## config.mk

```make
export PLATFORM = ihp-sg13g2
export DESIGN_NAME = multicycle_ctrl_fsm
export DESIGN_NICKNAME = d
export VERILOG_FILES = /design/src/rtl/multicycle_ctrl_fsm.sv
export SDC_FILE = /design/constraint.sdc
export NUM_CORES = 1
export LEC_CHECK = 0
export BUFFER_PORTS_ARGS = -buffer_cell sg13g2_buf_2
export CAP_MARGIN = 20
export CORE_ASPECT_RATIO = 0.8
export CORE_MARGIN = 25
export CORE_UTILIZATION = 50
export DETAILED_ROUTE_END_ITERATION = 8
export PLACE_DENSITY = 0.88
export SLEW_MARGIN = 20
export SYNTH_ARGS = -nofsm -noshare
export SYNTH_HDL_FRONTEND = slang
export SYNTH_SLANG_ARGS = --single-unit
```

## constraint.sdc

```tcl
create_clock -name clock -period 1.5 [get_ports clock]
set_clock_uncertainty 0.15 [all_clocks]
set_input_delay 0.075 -clock clock [delete_from_list [all_inputs] [get_ports clock]]
set_output_delay 0.075 -clock clock [all_outputs]
set_load 0.01 [all_outputs]
```

## src/rtl/multicycle_ctrl_fsm.sv

```systemverilog
// Multicycle MIPS control FSM: fetch/decode/execute sequencing
// with configurable memory waits and an illegal-instruction trap.
module multicycle_ctrl_fsm #(
  parameter int MEM_WAIT     = 3,
  parameter int LOAD_WAIT    = 3,
  parameter bit ILLEGAL_TRAP = 1'b1
) (
  input  logic        clock,
  input  logic        reset,
  input  logic [5:0]  OPCODE,
  input  logic [15:0] OFFSET,
  input  logic        Zero,
  output logic        PC_control,
  output logic        PC_cond,
  output logic [1:0]  PCSource,
  output logic        IorD,
  output logic        ReadWrite,
  output logic        IRWrite,
  output logic        MDRWrite,
  output logic        AWrite,
  output logic        BWrite,
  output logic        ULAout_ctrl,
  output logic        RegWrite,
  output logic        MemToReg,
  output logic [2:0]  ULAop,
  output logic        srcA_selector,
  output logic [1:0]  srcB_selector,
  output logic [2:0]  REGDEST_SELETOR,
  output logic        reset_out,
  output logic        illegal_op
);

  localparam int MAXW = (MEM_WAIT > LOAD_WAIT) ? MEM_WAIT : LOAD_WAIT;
  localparam int CW   = $clog2(MAXW + 1);
  localparam logic [CW-1:0] MW_LAST = CW'(MEM_WAIT);
  localparam logic [CW-1:0] LW_LAST = CW'(LOAD_WAIT - 1);

  localparam logic [5:0] OP_R    = 6'b000000;
  localparam logic [5:0] OP_ADDI = 6'b001000;
  localparam logic [5:0] OP_LW   = 6'b100011;
  localparam logic [5:0] OP_SW   = 6'b101011;
  localparam logic [5:0] OP_BEQ  = 6'b000100;
  localparam logic [5:0] OP_J    = 6'b000010;
  localparam logic [5:0] OP_RST  = 6'b111111;

  typedef enum logic [3:0] {
    S_RESET, S_FETCH, S_DECODE, S_EXEC_R, S_WB_R,
    S_EXEC_I, S_WB_I, S_MEM_ADDR, S_MEM_RD, S_MEM_WB,
    S_MEM_WR, S_BRANCH, S_JUMP, S_TRAP
  } state_t;

  typedef struct packed {
    logic       pcc;
    logic       pcd;
    logic [1:0] pcs;
    logic       iord;
    logic       rw;
    logic       irw;
    logic       mdrw;
    logic       aw;
    logic       bw;
    logic       uo;
    logic       regw;
    logic       m2r;
    logic [2:0] alu;
    logic       sa;
    logic [1:0] sb;
    logic [2:0] rd;
    logic       rso;
    logic       ill;
  } ctl_t;

  state_t        state, nxt;
  logic [CW-1:0] cnt, ncnt;
  logic [2:0]    r_alu, n_alu;
  logic          r_ld, n_ld;
  ctl_t          ctl;

  logic [5:0] funct;
  logic f_add, f_sub, f_and;
  logic d_r, d_addi, d_lw, d_sw, d_beq, d_j, d_rst;
  logic unused_ok;

  assign funct     = OFFSET[5:0];
  assign unused_ok = ^{Zero, OFFSET[15:6]};

  assign f_add  = funct == 6'b100000;
  assign f_sub  = funct == 6'b100010;
  assign f_and  = funct == 6'b100100;
  assign d_r    = (OPCODE == OP_R) && (f_add || f_sub || f_and);
  assign d_addi = OPCODE == OP_ADDI;
  assign d_lw   = OPCODE == OP_LW;
  assign d_sw   = OPCODE == OP_SW;
  assign d_beq  = OPCODE == OP_BEQ;
  assign d_j    = OPCODE == OP_J;
  assign d_rst  = OPCODE == OP_RST;

  always_comb begin
    nxt   = state;
    ncnt  = '0;
    n_alu = r_alu;
    n_ld  = r_ld;
    unique case (state)
      S_RESET:    nxt = S_FETCH;
      S_FETCH: begin
        if (cnt == MW_LAST) nxt = S_DECODE;
        else ncnt = cnt + 1'b1;
      end
      S_DECODE: begin
        n_ld = d_lw;
        unique case (1'b1)
          f_sub:   n_alu = 3'b010;
          f_and:   n_alu = 3'b011;
          default: n_alu = 3'b001;
        endcase
        unique case (1'b1)
          d_r:          nxt = S_EXEC_R;
          d_addi:       nxt = S_EXEC_I;
          d_lw || d_sw: nxt = S_MEM_ADDR;
          d_beq:        nxt = S_BRANCH;
          d_j:          nxt = S_JUMP;
          d_rst:        nxt = S_RESET;
          default:      nxt = S_TRAP;
        endcase
      end
      S_EXEC_R:   nxt = S_WB_R;
      S_EXEC_I:   nxt = S_WB_I;
      S_MEM_ADDR: nxt = r_ld ? S_MEM_RD : S_MEM_WR;
      S_MEM_RD: begin
        if (cnt == LW_LAST) nxt = S_MEM_WB;
        else ncnt = cnt + 1'b1;
      end
      S_TRAP:     nxt = ILLEGAL_TRAP ? S_TRAP : S_FETCH;
      default:    nxt = S_FETCH;
    endcase
  end

  // Outputs for the state being entered, so they are registered yet Moore-timed
  function automatic ctl_t dec(input state_t s,
                               input logic [CW-1:0] c,
                               input logic [2:0] alu);
    ctl_t o;
    o = '0;
    unique case (s)
      S_RESET: o.rso = 1'b1;
      S_FETCH: begin
        o.sb  = 2'b01;
        o.alu = 3'b001;
        o.pcc = (c == MW_LAST);
        o.irw = (c == MW_LAST);
      end
      S_DECODE: begin
        o.aw  = 1'b1;
        o.bw  = 1'b1;
        o.sb  = 2'b11;
        o.alu = 3'b001;
        o.uo  = 1'b1;
      end
      S_EXEC_R: begin
        o.sa  = 1'b1;
        o.alu = alu;
        o.uo  = 1'b1;
      end
      S_WB_R: begin
        o.regw = 1'b1;
        o.rd   = 3'b001;
      end
      S_EXEC_I, S_MEM_ADDR: begin
        o.sa  = 1'b1;
        o.sb  = 2'b10;
        o.alu = 3'b001;
        o.uo  = 1'b1;
      end
      S_WB_I:   o.regw = 1'b1;
      S_MEM_RD: begin
        o.iord = 1'b1;
        o.mdrw = (c == LW_LAST);
      end
      S_MEM_WB: begin
        o.regw = 1'b1;
        o.m2r  = 1'b1;
      end
      S_MEM_WR: begin
        o.iord = 1'b1;
        o.rw   = 1'b1;
      end
      S_BRANCH: begin
        o.sa  = 1'b1;
        o.alu = 3'b010;
        o.pcd = 1'b1;
        o.pcs = 2'b01;
      end
      S_JUMP: begin
        o.pcc = 1'b1;
        o.pcs = 2'b10;
      end
      S_TRAP:  o.ill = 1'b1;
      default: o = '0;
    endcase
    return o;
  endfunction

  always_ff @(posedge clock or posedge reset) begin
    if (reset) begin
      state   <= S_RESET;
      cnt     <= '0;
      r_alu   <= 3'b001;
      r_ld    <= 1'b0;
      ctl     <= '0;
      ctl.rso <= 1'b1;
    end else begin
      state <= nxt;
      cnt   <= ncnt;
      r_alu <= n_alu;
      r_ld  <= n_ld;
      ctl   <= dec(nxt, ncnt, n_alu);
    end
  end

  assign PC_control      = ctl.pcc;
  assign PC_cond         = ctl.pcd;
  assign PCSource        = ctl.pcs;
  assign IorD            = ctl.iord;
  assign ReadWrite       = ctl.rw;
  assign IRWrite         = ctl.irw;
  assign MDRWrite        = ctl.mdrw;
  assign AWrite          = ctl.aw;
  assign BWrite          = ctl.bw;
  assign ULAout_ctrl     = ctl.uo;
  assign RegWrite        = ctl.regw;
  assign MemToReg        = ctl.m2r;
  assign ULAop           = ctl.alu;
  assign srcA_selector   = ctl.sa;
  assign srcB_selector   = ctl.sb;
  assign REGDEST_SELETOR = ctl.rd;
  assign reset_out       = ctl.rso;
  assign illegal_op      = ctl.ill;

endmodule

```

## ihp-sg13g2_excerpts/config.mk

```make
# Excerpt of ihp-sg13g2/config.mk
# A value set with ?= is a default, which the design's own settings replace.
export DONT_USE_CELLS += \
sg13g2_lgcp_1 \
sg13g2_sighold \
sg13g2_slgcp_1 \
sg13g2_dfrbp_2
export MIN_ROUTING_LAYER    ?= Metal2
export MAX_ROUTING_LAYER    ?= Metal5
```

## ihp-sg13g2_excerpts/tech.lef

```lef
# Excerpt of ihp-sg13g2/lef/sg13g2_tech.lef
LAYER Metal2
  TYPE ROUTING ;
  DIRECTION VERTICAL ;
  PITCH 0.48 ;
  WIDTH 0.20 ;
END Metal2
LAYER Metal3
  TYPE ROUTING ;
  DIRECTION HORIZONTAL ;
  PITCH 0.42 ;
  WIDTH 0.20 ;
END Metal3
LAYER Metal4
  TYPE ROUTING ;
  DIRECTION VERTICAL ;
  PITCH 0.48 ;
  WIDTH 0.20 ;
END Metal4
LAYER Metal5
  TYPE ROUTING ;
  DIRECTION HORIZONTAL ;
  PITCH 0.42 ;
  WIDTH 0.20 ;
END Metal5
# Excerpt of ihp-sg13g2/lef/sg13g2_stdcell.lef
SITE CoreSite
  CLASS CORE ;
  SIZE 0.48 BY 3.78 ;
END CoreSite
```

## ihp-sg13g2_excerpts/setRC.tcl

```tcl
# Excerpt of ihp-sg13g2/setRC.tcl
# Resistance in kohm and capacitance in pF, per um of wire. Final timing uses extracted values instead.
set_layer_rc -layer Metal2 -resistance 2.53519E-03 -capacitance 1.69121E-04
set_layer_rc -layer Metal3 -resistance 1.54329E-03 -capacitance 1.82832E-04
set_layer_rc -layer Metal4 -resistance 6.31424E-04 -capacitance 1.66454E-04
set_layer_rc -layer Metal5 -resistance 6.84051E-04 -capacitance 8.57431E-05
set_wire_rc -signal -resistance 2.07259E-03 -capacitance 1.73072E-04
set_wire_rc -clock -resistance 2.48603E-03 -capacitance 1.44812E-04
```

## ihp-sg13g2_excerpts/cells.lib

```liberty
/* An excerpt, not the whole library; the values are those that the flow read. Cells: for some kinds
   of gate, the type with the most instances after synthesis (run 1). Some cells of the worst setup
   path after layout (run 1) are included. Delay tables are given for some arcs of that path, cut to
   the rows and columns near its slews and loads. Of an arc's conditions, only those that set its
   delay on the path are kept. Everything else is left out. */
/* ihp-sg13g2/lib/sg13g2_stdcell_typ_1p20V_25C.lib */
library (sg13g2_stdcell_typ_1p20V_25C) {
  delay_model : table_lookup;
  capacitive_load_unit (1,pf);
  leakage_power_unit : "1pW";
  time_unit : "1ns";
  voltage_unit : "1V";
  input_threshold_pct_fall : 50;
  input_threshold_pct_rise : 50;
  nom_temperature : 25;
  nom_voltage : 1.2;
  output_threshold_pct_fall : 50;
  output_threshold_pct_rise : 50;
  slew_lower_threshold_pct_fall : 20;
  slew_lower_threshold_pct_rise : 20;
  slew_upper_threshold_pct_fall : 80;
  slew_upper_threshold_pct_rise : 80;
  operating_conditions (sg13g2_stdcell_typ_1p20V_25C) {
    process : 1;
    temperature : 25;
    voltage : 1.2;
  }
  lu_table_template (TIMING_DELAY_7x7ds1) {
    variable_1 : input_net_transition;
    variable_2 : total_output_net_capacitance;
  }
  cell (sg13g2_a21o_1) {
    area : 12.7008;
    cell_leakage_power : 158.296;
    pin (X) {
      direction : "output";
      function : "((A1*A2)+B1)";
      max_capacitance : 0.3;
    }
    pin (A1) {
      direction : "input";
      capacitance : 0.00271758;
      rise_capacitance : 0.00270998;
      fall_capacitance : 0.00272519;
    }
    pin (A2) {
      direction : "input";
      capacitance : 0.00280734;
      rise_capacitance : 0.00285139;
      fall_capacitance : 0.00276328;
    }
    pin (B1) {
      direction : "input";
      capacitance : 0.00263163;
      rise_capacitance : 0.00269596;
      fall_capacitance : 0.00256731;
    }
  }
  cell (sg13g2_a221oi_1) {
    area : 14.5152;
    pin (Y) {
      direction : "output";
      function : "!((A1*A2)+(B1*B2)+C1)";
      max_capacitance : 0.3;
      timing () {
        related_pin : "B1";
        timing_sense : negative_unate;
        timing_type : combinational;
        when : "(A1 * !A2 * B2 * !C1)";
        cell_rise (TIMING_DELAY_7x7ds1) {
          index_1 ("0.0186, 0.0966, 0.174");
          index_2 ("0.0234, 0.039");
          values ( \
            "0.296232, 0.433787", \
            "0.32595, 0.464102", \
            "0.351917, 0.490416" \
          );
        }
      }
    }
    pin (A1) {
      direction : "input";
      capacitance : 0.00296655;
      rise_capacitance : 0.00294125;
      fall_capacitance : 0.00299185;
    }
    pin (A2) {
      direction : "input";
      capacitance : 0.00300247;
      rise_capacitance : 0.00305076;
      fall_capacitance : 0.00295419;
    }
    pin (B1) {
      direction : "input";
      capacitance : 0.00292453;
      rise_capacitance : 0.00291621;
      fall_capacitance : 0.00293285;
    }
    pin (B2) {
      direction : "input";
      capacitance : 0.00302059;
      rise_capacitance : 0.00308525;
      fall_capacitance : 0.00295594;
    }
    pin (C1) {
      direction : "input";
      capacitance : 0.0028559;
      rise_capacitance : 0.00293337;
      fall_capacitance : 0.00277843;
    }
  }
  cell (sg13g2_buf_2) {
    area : 9.072;
    pin (X) {
      direction : "output";
      function : "A";
      max_capacitance : 0.6;
      timing () {
        related_pin : "A";
        timing_sense : positive_unate;
        timing_type : combinational;
        cell_fall (TIMING_DELAY_7x7ds1) {
          index_1 ("0.0186, 0.0966, 0.174");
          index_2 ("0.001, 0.0468, 0.078");
          values ( \
            "0.0610477, 0.122568, 0.157706", \
            "0.0973287, 0.160149, 0.195372", \
            "0.121182, 0.185907, 0.221283" \
          );
        }
      }
    }
    pin (A) {
      direction : "input";
      capacitance : 0.00261926;
      rise_capacitance : 0.002663;
      fall_capacitance : 0.00257552;
    }
  }
  cell (sg13g2_dfrbpq_1) {
    area : 48.9888;
    cell_leakage_power : 510.516;
    pin (Q) {
      direction : "output";
      function : "IQ";
      max_capacitance : 0.3;
      timing () {
        related_pin : "CLK";
        timing_sense : non_unate;
        timing_type : rising_edge;
        cell_fall (TIMING_DELAY_7x7ds1) {
          index_1 ("0.0186, 0.0966");
          index_2 ("0.001, 0.0234");
          values ( \
            "0.154285, 0.209118", \
            "0.191894, 0.246853" \
          );
        }
      }
    }
    pin (CLK) {
      direction : "input";
      capacitance : 0.00276968;
      rise_capacitance : 0.00296935;
      fall_capacitance : 0.00253673;
    }
    pin (D) {
      direction : "input";
      capacitance : 0.00141962;
      rise_capacitance : 0.00140953;
      fall_capacitance : 0.00142972;
    }
    pin (RESET_B) {
      direction : "input";
      capacitance : 0.00508666;
      rise_capacitance : 0.00509659;
      fall_capacitance : 0.00507838;
    }
    ff (IQ,IQN) {
      clear : "RESET_B'";
      clocked_on : "CLK";
      next_state : "D";
    }
  }
  cell (sg13g2_inv_1) {
    area : 5.4432;
    cell_leakage_power : 63.0032;
    pin (Y) {
      direction : "output";
      function : "!(A)";
      max_capacitance : 0.3;
    }
    pin (A) {
      direction : "input";
      capacitance : 0.00286745;
      rise_capacitance : 0.0029192;
      fall_capacitance : 0.00281571;
    }
  }
  cell (sg13g2_nand2_1) {
    area : 7.2576;
    cell_leakage_power : 81.2456;
    pin (Y) {
      direction : "output";
      function : "!(A*B)";
      max_capacitance : 0.3;
    }
    pin (A) {
      direction : "input";
      capacitance : 0.00288593;
      rise_capacitance : 0.00292764;
      fall_capacitance : 0.00284422;
    }
    pin (B) {
      direction : "input";
      capacitance : 0.00297812;
      rise_capacitance : 0.00309603;
      fall_capacitance : 0.0028602;
    }
  }
  cell (sg13g2_nor2_1) {
    area : 7.2576;
    cell_leakage_power : 82.9235;
    pin (Y) {
      direction : "output";
      function : "!(A+B)";
      max_capacitance : 0.3;
    }
    pin (A) {
      direction : "input";
      capacitance : 0.00304068;
      rise_capacitance : 0.00301218;
      fall_capacitance : 0.00306918;
    }
    pin (B) {
      direction : "input";
      capacitance : 0.00291906;
      rise_capacitance : 0.00299277;
      fall_capacitance : 0.00284534;
    }
  }
  cell (sg13g2_nor3_1) {
    area : 9.072;
    pin (Y) {
      direction : "output";
      function : "!(A+B+C)";
      max_capacitance : 0.3;
      timing () {
        related_pin : "B";
        timing_sense : negative_unate;
        timing_type : combinational;
        cell_fall (TIMING_DELAY_7x7ds1) {
          index_1 ("0.0186, 0.0966");
          index_2 ("0.001, 0.0234");
          values ( \
            "0.0273602, 0.0768107", \
            "0.0555303, 0.123415" \
          );
        }
      }
    }
    pin (A) {
      direction : "input";
      capacitance : 0.00301098;
      rise_capacitance : 0.00297013;
      fall_capacitance : 0.00305182;
    }
    pin (B) {
      direction : "input";
      capacitance : 0.00302226;
      rise_capacitance : 0.00301265;
      fall_capacitance : 0.00303188;
    }
    pin (C) {
      direction : "input";
      capacitance : 0.00289876;
      rise_capacitance : 0.00297618;
      fall_capacitance : 0.00282134;
    }
  }
  cell (sg13g2_xnor2_1) {
    area : 14.5152;
    pin (Y) {
      direction : "output";
      function : "!(A^B)";
      max_capacitance : 0.3;
      timing () {
        related_pin : "B";
        timing_sense : positive_unate;
        timing_type : combinational;
        when : "A";
        cell_fall (TIMING_DELAY_7x7ds1) {
          index_1 ("0.0186, 0.0966, 0.174");
          index_2 ("0.001, 0.0234");
          values ( \
            "0.0719399, 0.16319", \
            "0.103958, 0.197621", \
            "0.124748, 0.219568" \
          );
        }
      }
    }
    pin (A) {
      direction : "input";
      capacitance : 0.00562179;
      rise_capacitance : 0.00565498;
      fall_capacitance : 0.0055886;
    }
    pin (B) {
      direction : "input";
      capacitance : 0.00508831;
      rise_capacitance : 0.00510961;
      fall_capacitance : 0.00506701;
    }
  }
}
```

Cells and area after synthesis (run 1), for the excerpt's cell types
cells by type
  cell type         number  total area (um^2)
  dfrbpq_1          27      1322.7
  nor2_1            15      108.9
  nand2_1           10      72.6
  inv_1             10      54.4
  a21o_1            7       88.9
  nor3_1            7       63.5
  a221oi_1          3       43.5
  xnor2_1           1       14.5
  other types (19)  65      647.7
  all cells         145     2416.7

Worst setup path after layout (run 1), arc by arc
Extracted parasitics: loads include the wires, and delays are computed at the effective capacitance, not at the whole load.

start of the path
  kind = reg2reg
  clock arrival at the launching flip-flop = 0.1887 ns

arcs
  cell type  timing arc  edge in and out  input wire delay (ns)  input slew (ns)  fanout  load (pF)  cell delay (ns)
  dfrbpq_1   CLK->Q      rise->fall       0.0000                 0.0460           3       0.0151     0.2019
  buf_2      A->X        fall->fall       0.0001                 0.0544           5       0.0263     0.1118
  xnor2_1    B->Y        fall->fall       0.0002                 0.0526           1       0.0054     0.1042
  and2_1     B->X        fall->fall       0.0001                 0.0532           1       0.0074     0.0935
  a221oi_1   B1->Y       fall->rise       0.0001                 0.0342           5       0.0257     0.3221
  buf_1      A->X        rise->rise       0.0006                 0.3735           1       0.0055     0.1525
  nor3_1     B->Y        rise->fall       0.0001                 0.0437           1       0.0043     0.0446
  a21o_1     A2->X       fall->fall       0.0000                 0.0730           1       0.0028     0.1277

end of the path
  arrival time = 1.3483 ns
  required time = 1.4263 ns
  slack = 0.0780 ns

==> results of run 1 <==
path summary, 6_finish.rpt:
path                               end  startpoint  slack, ns
setup / recovery                  IorD    state[2]       0.08
min in group asynchronous   illegal_op       reset       0.05
max in group asynchronous  ULAout_ctrl       reset       0.87
hold / removal                    r_ld   OPCODE[4]       0.01
hold reg to reg               r_alu[1]    r_alu[1]       0.14
setup reg to reg                  IorD    state[2]       0.08
per-layer routing:
| metal | vias to the layer above | wire length [um] | part of all wire [%] |
|---|---|---|---|
| Metal1 | 616 | - | - |
| Metal2 | 534 | 2280 | 48 |
| Metal3 | 25 | 2350 | 49 |
| Metal4 | 0 | 117 | 2.5 |
| Metal5 | - | 0 | 0 |
kinds of logic after synthesis:
kind of cell	synth area share, %
xor+xnor	1.80
compound gates	11.3
simple gates	27.6
other cells	0.300
buf+inv	4.35
flops	54.7
tightest hold or removal path, stage by stage:
cell and delay (ns):
buf_2 0.08, nor3_1 0.06, nand2_1 0.05, o21ai_1 0.05
sequential cells by signal, summed over array words and instances, names as in the netlist:
| signal | count |
|---|---|
| ULAout_ctrl | 1 |
| ReadWrite | 1 |
| ULAop | 2 |
| PC_control | 1 |
| srcB_selector | 2 |
| cnt | 2 |
| IRWrite | 1 |
| r_ld | 1 |
| srcA_selector | 1 |
| state | 4 |
| RegWrite | 1 |
| MemToReg | 1 |
| PCSource | 1 |
| MDRWrite | 1 |
| illegal_op | 1 |
| REGDEST_SELETOR | 1 |
| r_alu | 1 |
| reset_out | 1 |
| PC_cond | 1 |
| IorD | 1 |
| AWrite | 1 |
per-stage QoR:
| step | utilization, % | hold slack [ns] |
|---|---|---|
| floorplan | - | 0.0711 |
| global placement | 59.7 | 0.125 |
| detailed placement | 59.7 | 0.128 |
| CTS | 62.4 | 0.00116 |
| global route | 63.0 | 0.0206 |
| finish | 63.0 | 0.0106 |
Yosys cell counts:
cell / instances / share of area (%)
dfrbpq_1: 27 / 55
nor2_1: 15 / 4.5
inv_1: 10 / 2.3
nand2_1: 10 / 3.0
nand2b_1: 9 / 3.4
a21o_1: 7 / 3.7
buf_1: 7 / 2.1
nor3_1: 7 / 2.6
o21ai_1: 7 / 2.6
a21oi_1: 6 / 2.3
and2_1: 5 / 1.9
nand4_1: 4 / 1.8
a221oi_1: 3 / 1.8
and3_1: 3 / 1.6
nand3_1: 3 / 1.1
nor2b_1: 3 / 1.1
or2_1: 3 / 1.1
or2_2: 3 / 1.4
a22oi_1: 2 / 0.90
nand3b_1: 2 / 1.1
nor4_1: 2 / 0.90
xor2_1: 2 / 1.2
and4_1: 1 / 0.60
nor4_2: 1 / 0.90
or4_1: 1 / 0.60
tielo: 1 / 0.30
xnor2_1: 1 / 0.60
layout make-up:
class	count	area, um2
Fill cell	253	1730
Multi-Input combinational cell	100	987
Tie cell	3	21.8
Clock buffer	5	72.6
Sequential cell	27	1320
Clock inverter	1	5.44
Timing Repair Buffer	53	481
Inverter	10	54.4
power breakdown:
| group | internal (mW) | total, mW | switching (mW) |
|---|---|---|---|
| combinational | 0.310 | 0.691 | 0.382 |
| sequential | 1.22 | 1.28 | 0.0537 |
| clock | 0.125 | 0.259 | 0.134 |
| total | 1.66 | 2.23 | 0.569 |
repair_timing:
action | in CTS | in global routing
endpoints found under the setup margin | 0 | 11
setup buffers | 0 | 2
hold buffers | 3 | 0
resized for setup | 0 | 6
hold endpoints to repair | 2 | 0
==> impl_results.md, run 1 <==
* Grt Metal3 use at 8.13%
* Area growth from synthesis to layout at 21.9%
* Power density over cell area at 755 mW/mm2
* FMAX at 703 MHz
* Worst skew pair latency at 0.19 ns
* Die height at 112 um
* Vias in the first global route at 1263
* Final Slew Violations at 0
* Max stage delay cell, worst path: a221oi_1
* Max-fanout violation count at 0
* Buf/Inv on CP at 2
* Total Routing Usage GR at 4.83%
* Clock Path Buffers at 2
* Antenna Cells at 0
* Initial Util at 51.7%
* Most common cell after layout, fill and taps aside: buf_2
* Via Count at 1175
* Drt first-iter violations at 147
* Fin crit period at 1.42 ns
* Largest net degree at the start of global routing at 9
* Hold WC Path Type: input port to flop
* Syn avg cell area at 16.7 um2
* Grt Metal4 use at 0%
* Sum of negative setup slack at 0 ns
* Distinct cells, synth at 27
* Finish-stage setup viols at 0
* Htree depth at 2
* Overall power at 2.23 mW
* Post-route antenna net violation count at 0
* Arrival time at the worst endpoint at 1.35 ns
* Commonest non-fill, non-tap cells in the layout: buf_2 (38), dfrbpq_1 (26), nor2_1 (14)
* Post-route cell area at 0.00295 mm2
* Delay-heaviest family, CP: compound AO/OA/AOI/OAI gates
* Required time worst endpoint at 1.43 ns
* Layout cell share with drive strength beyond 1 at 25.1%
* CP startpoint kind: flop
* Setup WS pre-CTS at -0.0402 ns
* Nets at 225
* Sink Count at 27
* Setup WS post-layout at 0.0780 ns
* Cell Chain, Critical Path: buf_2 -> xnor2_1 -> and2_1 -> a221oi_1 -> buf_1 -> nor3_1 -> a21o_1
* I/O Buffers at 34
* Seq/Total Area, Yosys at 54.7%
* # DRC at 0
* CP max stage delay at 0.32 ns
* Final worst path period share at 94.8%
* Hpwl dp at 3930 um
* Crit path depth at 7
* Row cnt at 16
* Worst Setup End Kind: flop
* Grt total ovfl at 0
* Ys Warns at 1
* Post-Synthesis Cells at 145
* Crit Path Class: flop to flop
* Cells after DPL at 188
* Leakage at 121 nW
* CP max FO at 5
* CTS tree: done
* I/O pin count at 49
* Tap cells at 0
* Peak supply drop at 3350 uV
* Synthesized cell area at 0.00242 mm2
* Worst hold path depth at 4
* CTS root buf: buf_4
* TritonRoute pass-1 iters at 4
* Num CTS Buffers at 5
* Slew @ Worst Pin at 0.374 ns
* Metal2 usage at 11.6%
* Max-cap violations at 0
* Die extent in x at 128 um
* Headroom to the max-slew limit at 85.1%
* Core footprint at 0.00467 mm2
* Flops & latches, synth at 27
* Fin. Hold Viols at 0
* Worst reg2reg path depth at 7
* Routability cong. at 0.544
* Via/cell ratio at 5.90
* Die Footprint at 0.0143 mm2
* Grt peak-use layer: Metal2
* DRT Wirelength at 4750 um
* Initial antenna violation count at 0
* First-pass GRT wire length at 7750 um
* Status: completed
* Layout Cells excl Fill at 199
* DR WL/cell at 23.9 um
* Clock Pin Slew Worst Setup and Hold Paths at 0.05 ns
* Post-DP Area at 0.00279 mm2
Note: power is estimated with default switching activity, not from simulation.
==> run 2: changes to the inputs <==
--- a/config.mk
+++ b/config.mk
@@ -5,13 +5,14 @@
 export SDC_FILE = /design/constraint.sdc
 export NUM_CORES = 1
 export LEC_CHECK = 0
+export ABC_AREA = 1
 export BUFFER_PORTS_ARGS = -buffer_cell sg13g2_buf_2
 export CAP_MARGIN = 20
 export CORE_ASPECT_RATIO = 0.8
-export CORE_MARGIN = 25
+export CORE_MARGIN = 20
 export CORE_UTILIZATION = 50
 export DETAILED_ROUTE_END_ITERATION = 8
-export PLACE_DENSITY = 0.88
+export PLACE_DENSITY_LB_ADDON = 0.05
 export SLEW_MARGIN = 20
 export SYNTH_ARGS = -nofsm -noshare
 export SYNTH_HDL_FRONTEND = slang
==> impl_results.md, run 2 <==
* Status: completed
* Die extent in x at 118 um (-7.7%)
* Layout cell share with drive strength beyond 1 at 27.4% (+2.2 points)
* Flops & latches, synth at 28 (+3.7%)
* Hpwl dp at 3390 um (-14%)
* Syn avg cell area at 15.1 um2 (-9.7%)
* Setup WS pre-CTS at 0.125 ns (+0.166 ns)
* Setup WS post-layout at 0.0886 ns (+0.0106 ns)
* Sw frac at 25.5% (-0.089 points)
* DRT Wirelength at 4230 um (-11%)
* Finished Core Util at 67.4% (+4.4 points)
* Clock Pin Slew Worst Setup and Hold Paths at 0.04 ns (about the same)
* Hold WC Path Type: input port to flop
* Total Routing Usage GR at 4.90% (+0.065 points)
* Psw at 0.578 mW (+1.5%)
* Leakage at 104 nW (-14%)
* Final Slew Violations at 0 (unchanged)
* Slew @ Worst Pin at 0.216 ns (-0.158 ns)
* Post-Synthesis Cells at 161 (+11%)
* Htree depth at 2 (unchanged)
* Num CTS Buffers at 5 (unchanged)
* Post-route antenna net violation count at 0 (unchanged)
* Grt Metal4 use at 0% (unchanged)
* Commonest non-fill, non-tap cells in the layout: buf_2 (36), dfrbpq_1 (28), inv_1 (27)
* Crit Path Class: input port to flop
* Flop pwr share at 59.7% (+2.4 points)
* Largest register FFs at 4 (unchanged)
* Sum of negative setup slack at 0 ns (unchanged)
* Synthesized cell area at 0.00242 mm2 (+0.30%)
* FMAX at 709 MHz (+0.75%)
* Ys Warns at 1 (unchanged)
* Initial Util at 55.3% (+3.6 points)
* Largest net degree at the start of global routing at 9 (unchanged)
* Antenna Cells at 0 (unchanged)
* Area growth from synthesis to layout at 21.9% (about the same)
* Biggest register: state
* WL Metal2 at 2160 um (-5.4%)
* Top post-synthesis cells by count: nand2_1 (29), dfrbpq_1 (28), inv_1 (27)
* Vias in the first global route at 1128 (-11%)
* CP startpoint kind: input port
* Sink Count at 28 (+3.7%)
* Final worst path period share at 94.1% (-0.71 points)
* First-pass GRT wire length at 6510 um (-16%)
* Headroom to the max-slew limit at 91.4% (+6.3 points)
* Tap cells at 0 (unchanged)
* Fin. Hold Viols at 0 (unchanged)
* Die height at 102 um (-8.8%)
* Worst Setup End Kind: flop
* Clock Path Buffers at 2 (unchanged)
* Nets at 239 (+6.2%)
* Clock power frac at 11.9% (+0.3 points)
* Most common cell after layout, fill and taps aside: buf_2
* Worst skew pair latency at 0.19 ns (about the same)
* Die Footprint at 0.0121 mm2 (-16%)
* Grt peak-use layer: Metal2
* Finish-stage setup viols at 0 (unchanged)
* Cell taking the most area after synthesis: dfrbpq_1
* # DRC at 0 (unchanged)
* Required time worst endpoint at 1.42 ns (about the same)
* Distinct cells, synth at 22 (-19%)
* Synth top area share at 56.6% (+1.9 points)
* CTS root buf: buf_4
* Metal2 usage at 11.0% (-0.61 points)
* Cells after DPL at 198 (+5.3%)
* Drt first-iter violations at 39 (-73%)
* Grt Metal3 use at 8.85% (+0.72 points)
* Peak supply drop at 6720 uV (+100%)
* Via/cell ratio at 5.26 (-11%)
* Layout Cells excl Fill at 212 (+6.5%)
* Core footprint at 0.00438 mm2 (-6.2%)
* Power density over cell area at 768 mW/mm2 (+1.6%)
* Seq/Total Area, Yosys at 56.6% (+1.9 points)
* Grt total ovfl at 0 (unchanged)
* Combinational cell fraction of total power at 28.4% (-2.7 points)
* Max-fanout violation count at 0 (unchanged)
* Fin crit period at 1.41 ns (-0.0106 ns)
* Via Count at 1115 (-5.1%)
* Cell Int Power at 1.69 mW (+2.0%)
* Routability cong. at 0.514 (-5.4%)
* DR WL/cell at 20.0 um (-16%)
* Overall power at 2.27 mW (+1.9%)
* I/O Buffers at 34 (unchanged)
* CTS tree: done
* I/O pin count at 49 (unchanged)
* Top cells by area, synth: dfrbpq_1 (57%), nand2_1 (8.7%), nor2_1 (7.5%)
* Row cnt at 15 (-1)
* CP max FO at 3 (-2)
* TritonRoute pass-1 iters at 4 (unchanged)
* Count leader, synth: nand2_1
* Metal3 wire length at 2040 um (-13%)
* WL Metal4 at 29 um (-75%)
* Max-cap violations at 0 (unchanged)
* Initial antenna violation count at 0 (unchanged)
* Synth Flop Type: dfrbpq_1
* Arrival time at the worst endpoint at 1.33 ns (-0.02 ns)
## run 2: cell count changes after synthesis, moves of 5 or more
cell | before | now
nand3_1 | 3 | 10
nor2_1 | 15 | 25
nand2_1 | 10 | 29
o21ai_1 | 7 | 2
and2_1 | 5 | 0
a21o_1 | 7 | 2
nand2b_1 | 9 | 3
inv_1 | 10 | 27
## run 2: worst max-delay path: stages
cell and delay, ns:
dlygate4sd3_1 0.36, buf_2 0.08, inv_1 0.06, nand2_1 0.08, nor2_1 0.09, nand2_2 0.07
nand3_1 0.07, nand2b_2 0.06, a21oi_2 0.10, nand3_1 0.13, buf_2 0.11, nand2_1 0.04
## run 2: path summary, 6_finish.rpt
| kind | from | endpoint | slack [ns] | depth (start not counted) |
|---|---|---|---|---|
| worst min-delay path | OFFSET[2] | r_alu[1] | 0.02 | 5 |
| worst max-delay path | OPCODE[3] | srcA_selector | 0.09 | 12 |
| min in group asynchronous | reset | AWrite | 0.05 | 2 |
| worst min register to register | cnt[0] | cnt[0] | 0.13 | 1 |
| worst max register to register | state[1] | IorD | 0.13 | 11 |
| max in group asynchronous | reset | state[0] | 0.87 | 3 |
## run 2: timing repair
item	in CTS	in global routing
endpoints found under the setup margin	0	9
setup buffers	0	7
hold buffers	2	0
gates resized for setup	0	8
endpoints found under the hold margin	3	0
## run 2: per-layer routing
layer / part of all wire (%) / vias up
Metal5: 0 / -
Metal4: 0.69 / 0
Metal3: 48 / 9
Metal2: 51 / 492
Metal1: - / 614
## run 2: through the flow
stage,instance area (um2),hold WS (ns)
2_1_floorplan,2440,0.0544
5_1_grt,2950,0.0312
6_report,2950,0.0204
3_5_place_dp,2750,0.120
3_3_place_gp,2750,0.118
4_1_cts,2860,0.00597
## run 2: final cells by class
class	instances	area, um2
sequential	28	1370
fill	226	1430
multi-input combinational	99	884
tie	3	21.8
inverter	28	158
timing repair buffer	49	446
clock buffer	5	72.6
## run 2: power by group through the flow
stage | clock network, mW | registers, mW | logic, mW
after floorplan | 0 | 1.38 | 0.374
after global placement | 0 | 1.36 | 0.569
after detailed placement | 0 | 1.37 | 0.578
after CTS | 0.280 | 1.35 | 0.586
after global routing | 0.306 | 1.36 | 0.721
final | 0.269 | 1.35 | 0.644
## run 2: logic make-up after synthesis
family / after synthesis / synth area share [%]
buf+inv: 33 / 8.01
other cells: 1 / 0.299
compound gates: 12 / 5.16
flops: 28 / 56.6
simple gates: 87 / 29.9
==> run 3: changes to the inputs <==
--- a/config.mk
+++ b/config.mk
@@ -9,7 +9,7 @@
 export BUFFER_PORTS_ARGS = -buffer_cell sg13g2_buf_2
 export CAP_MARGIN = 20
 export CORE_ASPECT_RATIO = 0.8
-export CORE_MARGIN = 20
+export CORE_MARGIN = 22
 export CORE_UTILIZATION = 50
 export DETAILED_ROUTE_END_ITERATION = 8
 export PLACE_DENSITY_LB_ADDON = 0.05
==> impl_results.md, run 3 (synthesis results as in run 2) <==
* I/O Buffers at 34 (unchanged)
* Biggest register: state
* Crit Path Class: flop to flop
* Num CTS Buffers at 5 (unchanged)
* Setup WS pre-CTS at 0.128 ns (+0.00294 ns)
* Most common cell after layout, fill and taps aside: buf_2
* Flop pwr share at 59.0% (-0.7 points)
* CP max FO at 4 (+1)
* Total Routing Usage GR at 5.00% (+0.10 points)
* Grt total ovfl at 0 (unchanged)
* I/O pin count at 49 (unchanged)
* Antenna Cells at 0 (unchanged)
* Cells after DPL at 198 (unchanged)
* First-pass GRT wire length at 7030 um (+8.0%)
* Commonest non-fill, non-tap cells in the layout: buf_2 (35), dfrbpq_1 (27), inv_1 (27)
* Area growth from synthesis to layout at 24.6%
* Combinational cell fraction of total power at 29.5% (+1.1 points)
* Die extent in x at 122 um (+3.4%)
* Cell Int Power at 1.70 mW (+0.83%)
* Initial Util at 51.5% (-3.8 points)
* Hold WC Path Type: input port to asynchronous set/reset pin
* TritonRoute pass-1 iters at 4 (unchanged)
* Critical Path Start: state[2]
* Die height at 106 um (+3.9%)
* Drt first-iter violations at 35 (-10%)
* DRT Wirelength at 4400 um (+4.0%)
* Core footprint at 0.00470 mm2 (+7.3%)
* Setup WS post-layout at 0.0744 ns (-0.0142 ns)
* Hpwl dp at 3370 um (-0.45%)
* Clock Path Buffers at 2 (unchanged)
* Routability cong. at 0.502 (-2.4%)
* Fin crit period at 1.43 ns (+0.0142 ns)
* RR Startpoint: state[2]
* Leakage at 121 nW (+16%)
* FMAX at 701 MHz (-1.0%)
* Max-cap violations at 0 (unchanged)
* Post-route antenna net violation count at 0 (unchanged)
* CTS root buf: buf_4
* Clock Pin Slew Worst Setup and Hold Paths at 0.05 ns (about the same)
* CP startpoint kind: flop
* Fin. Hold Viols at 0 (unchanged)
* Layout cell share with drive strength beyond 1 at 27.1% (-0.29 points)
* Headroom to the max-slew limit at 91.8% (+0.36 points)
* Initial antenna violation count at 0 (unchanged)
* Arrival time at the worst endpoint at 1.34 ns (about the same)
* Fillcell total at 250 (+11%)
* Status: completed
* Largest net degree at the start of global routing at 9 (unchanged)
* # DRC at 0 (unchanged)
* Worst Setup End Kind: flop
* Sink Count at 28 (unchanged)
* Final worst path period share at 95.0% (+0.95 points)
* Final Slew Violations at 0 (unchanged)
* Largest register FFs at 4 (unchanged)
* Worst skew pair latency at 0.19 ns (about the same)
* Max-fanout violation count at 0 (unchanged)
* Peak supply drop at 7290 uV (+8.6%)
* Vias in the first global route at 1207 (+7.0%)
* Tap cells at 0 (unchanged)
* DR WL/cell at 20.2 um (+1.1%)
* Slew @ Worst Pin at 0.207 ns (-0.00912 ns)
* Sw frac at 25.9% (+0.43 points)
* Die Footprint at 0.0129 mm2 (+7.4%)
* CTS tree: done
* Finish-stage setup viols at 0 (unchanged)
* Layout Cells excl Fill at 218 (+2.8%)
* Clock power frac at 11.5% (-0.4 points)
* Row cnt at 16 (+1)
* Via Count at 1141 (+2.3%)
* Htree depth at 2 (unchanged)
* Required time worst endpoint at 1.42 ns (about the same)
* Nets at 245 (+2.5%)
* Power density over cell area at 761 mW/mm2 (-0.84%)
* Psw at 0.596 mW (+3.1%)
* Via/cell ratio at 5.23 (-0.48%)
[run 3: cell types whose count changed in the layout (fill, tap and decap cells not counted), sizes merged]
cell         previous run  this run
dlygate4sd3             2         4
buf                    52        56
[run 3: metal layers]
layer | global-route usage (%) | vias up | wire [um]
Metal1 | - | 629 | -
Metal3 | 8.17 | 24 | 1980
Metal4 | 0 | 0 | 95
Metal2 | 12.3 | 488 | 2330
Metal5 | 0 | - | 0
[run 3: per-stage QoR]
stage | instance area, um2 | setup TNS (ns) | total power [mW] | hold WS (ns) | utilization [%]
floorplan | 2440 | 0 | 1.75 | 0.0544 | -
global placement | 2750 | 0 | 1.93 | 0.114 | 58.6
global route | 3020 | -0.252 | 2.45 | 0.0263 | 64.2
detailed placement | 2750 | 0 | 1.95 | 0.129 | 58.6
finish | 3020 | 0 | 2.30 | 0.0204 | 64.2
CTS | 2890 | 0 | 2.22 | 0.0234 | 61.5
[run 3: layout make-up]
| cell class | count | area (um2) | share of cell area [%] |
|---|---|---|---|
| Clock buffer | 5 | 72.6 | 2.40 |
| Timing Repair Buffer | 55 | 506 | 16.8 |
| Multi-Input combinational cell | 99 | 889 | 29.4 |
| Tie cell | 3 | 21.8 | 0.721 |
| Sequential cell | 28 | 1370 | 45.5 |
| Inverter | 28 | 158 | 5.23 |
[run 3: repair_timing]
action / 4_1_cts / 5_1_grt
resized for setup: 0 / 11
hold buffers: 4 / 0
hold endpoints to repair: 3 / 0
setup endpoints to repair: 0 / 10
setup buffers: 0 / 11
[run 3: final timing paths]
kind | slack [ns] | depth (start not counted) | end
worst max-delay path | 0.07 | 11 | IorD
worst min-delay path | 0.02 | 2 | PC_control
worst max register to register | 0.07 | 11 | IorD
worst min register to register | 0.14 | 1 | cnt[0]
max in group asynchronous | 0.90 | 3 | srcA_selector
min in group clock | 0.03 | 5 | r_ld
[run 3: worst max-delay path: stages, from the launching register on]
cell	delay [ns]
dfrbpq_1	0.24
inv_1	0.07
nand3_1	0.06
buf_1	0.11
inv_1	0.05
nand2_1	0.05
inv_1	0.05
nor4_2	0.15
nand2_2	0.10
nor2_1	0.09
nand2b_1	0.09
o21ai_1	0.08
[run 3: power groups by stage]
stage	Combinational, mW	Clock (mW)	Sequential [mW]
global route	0.775	0.300	1.37
floorplan	0.374	0	1.38
CTS	0.596	0.272	1.35
detailed placement	0.582	0	1.37
finish	0.678	0.265	1.36
global placement	0.573	0	1.36
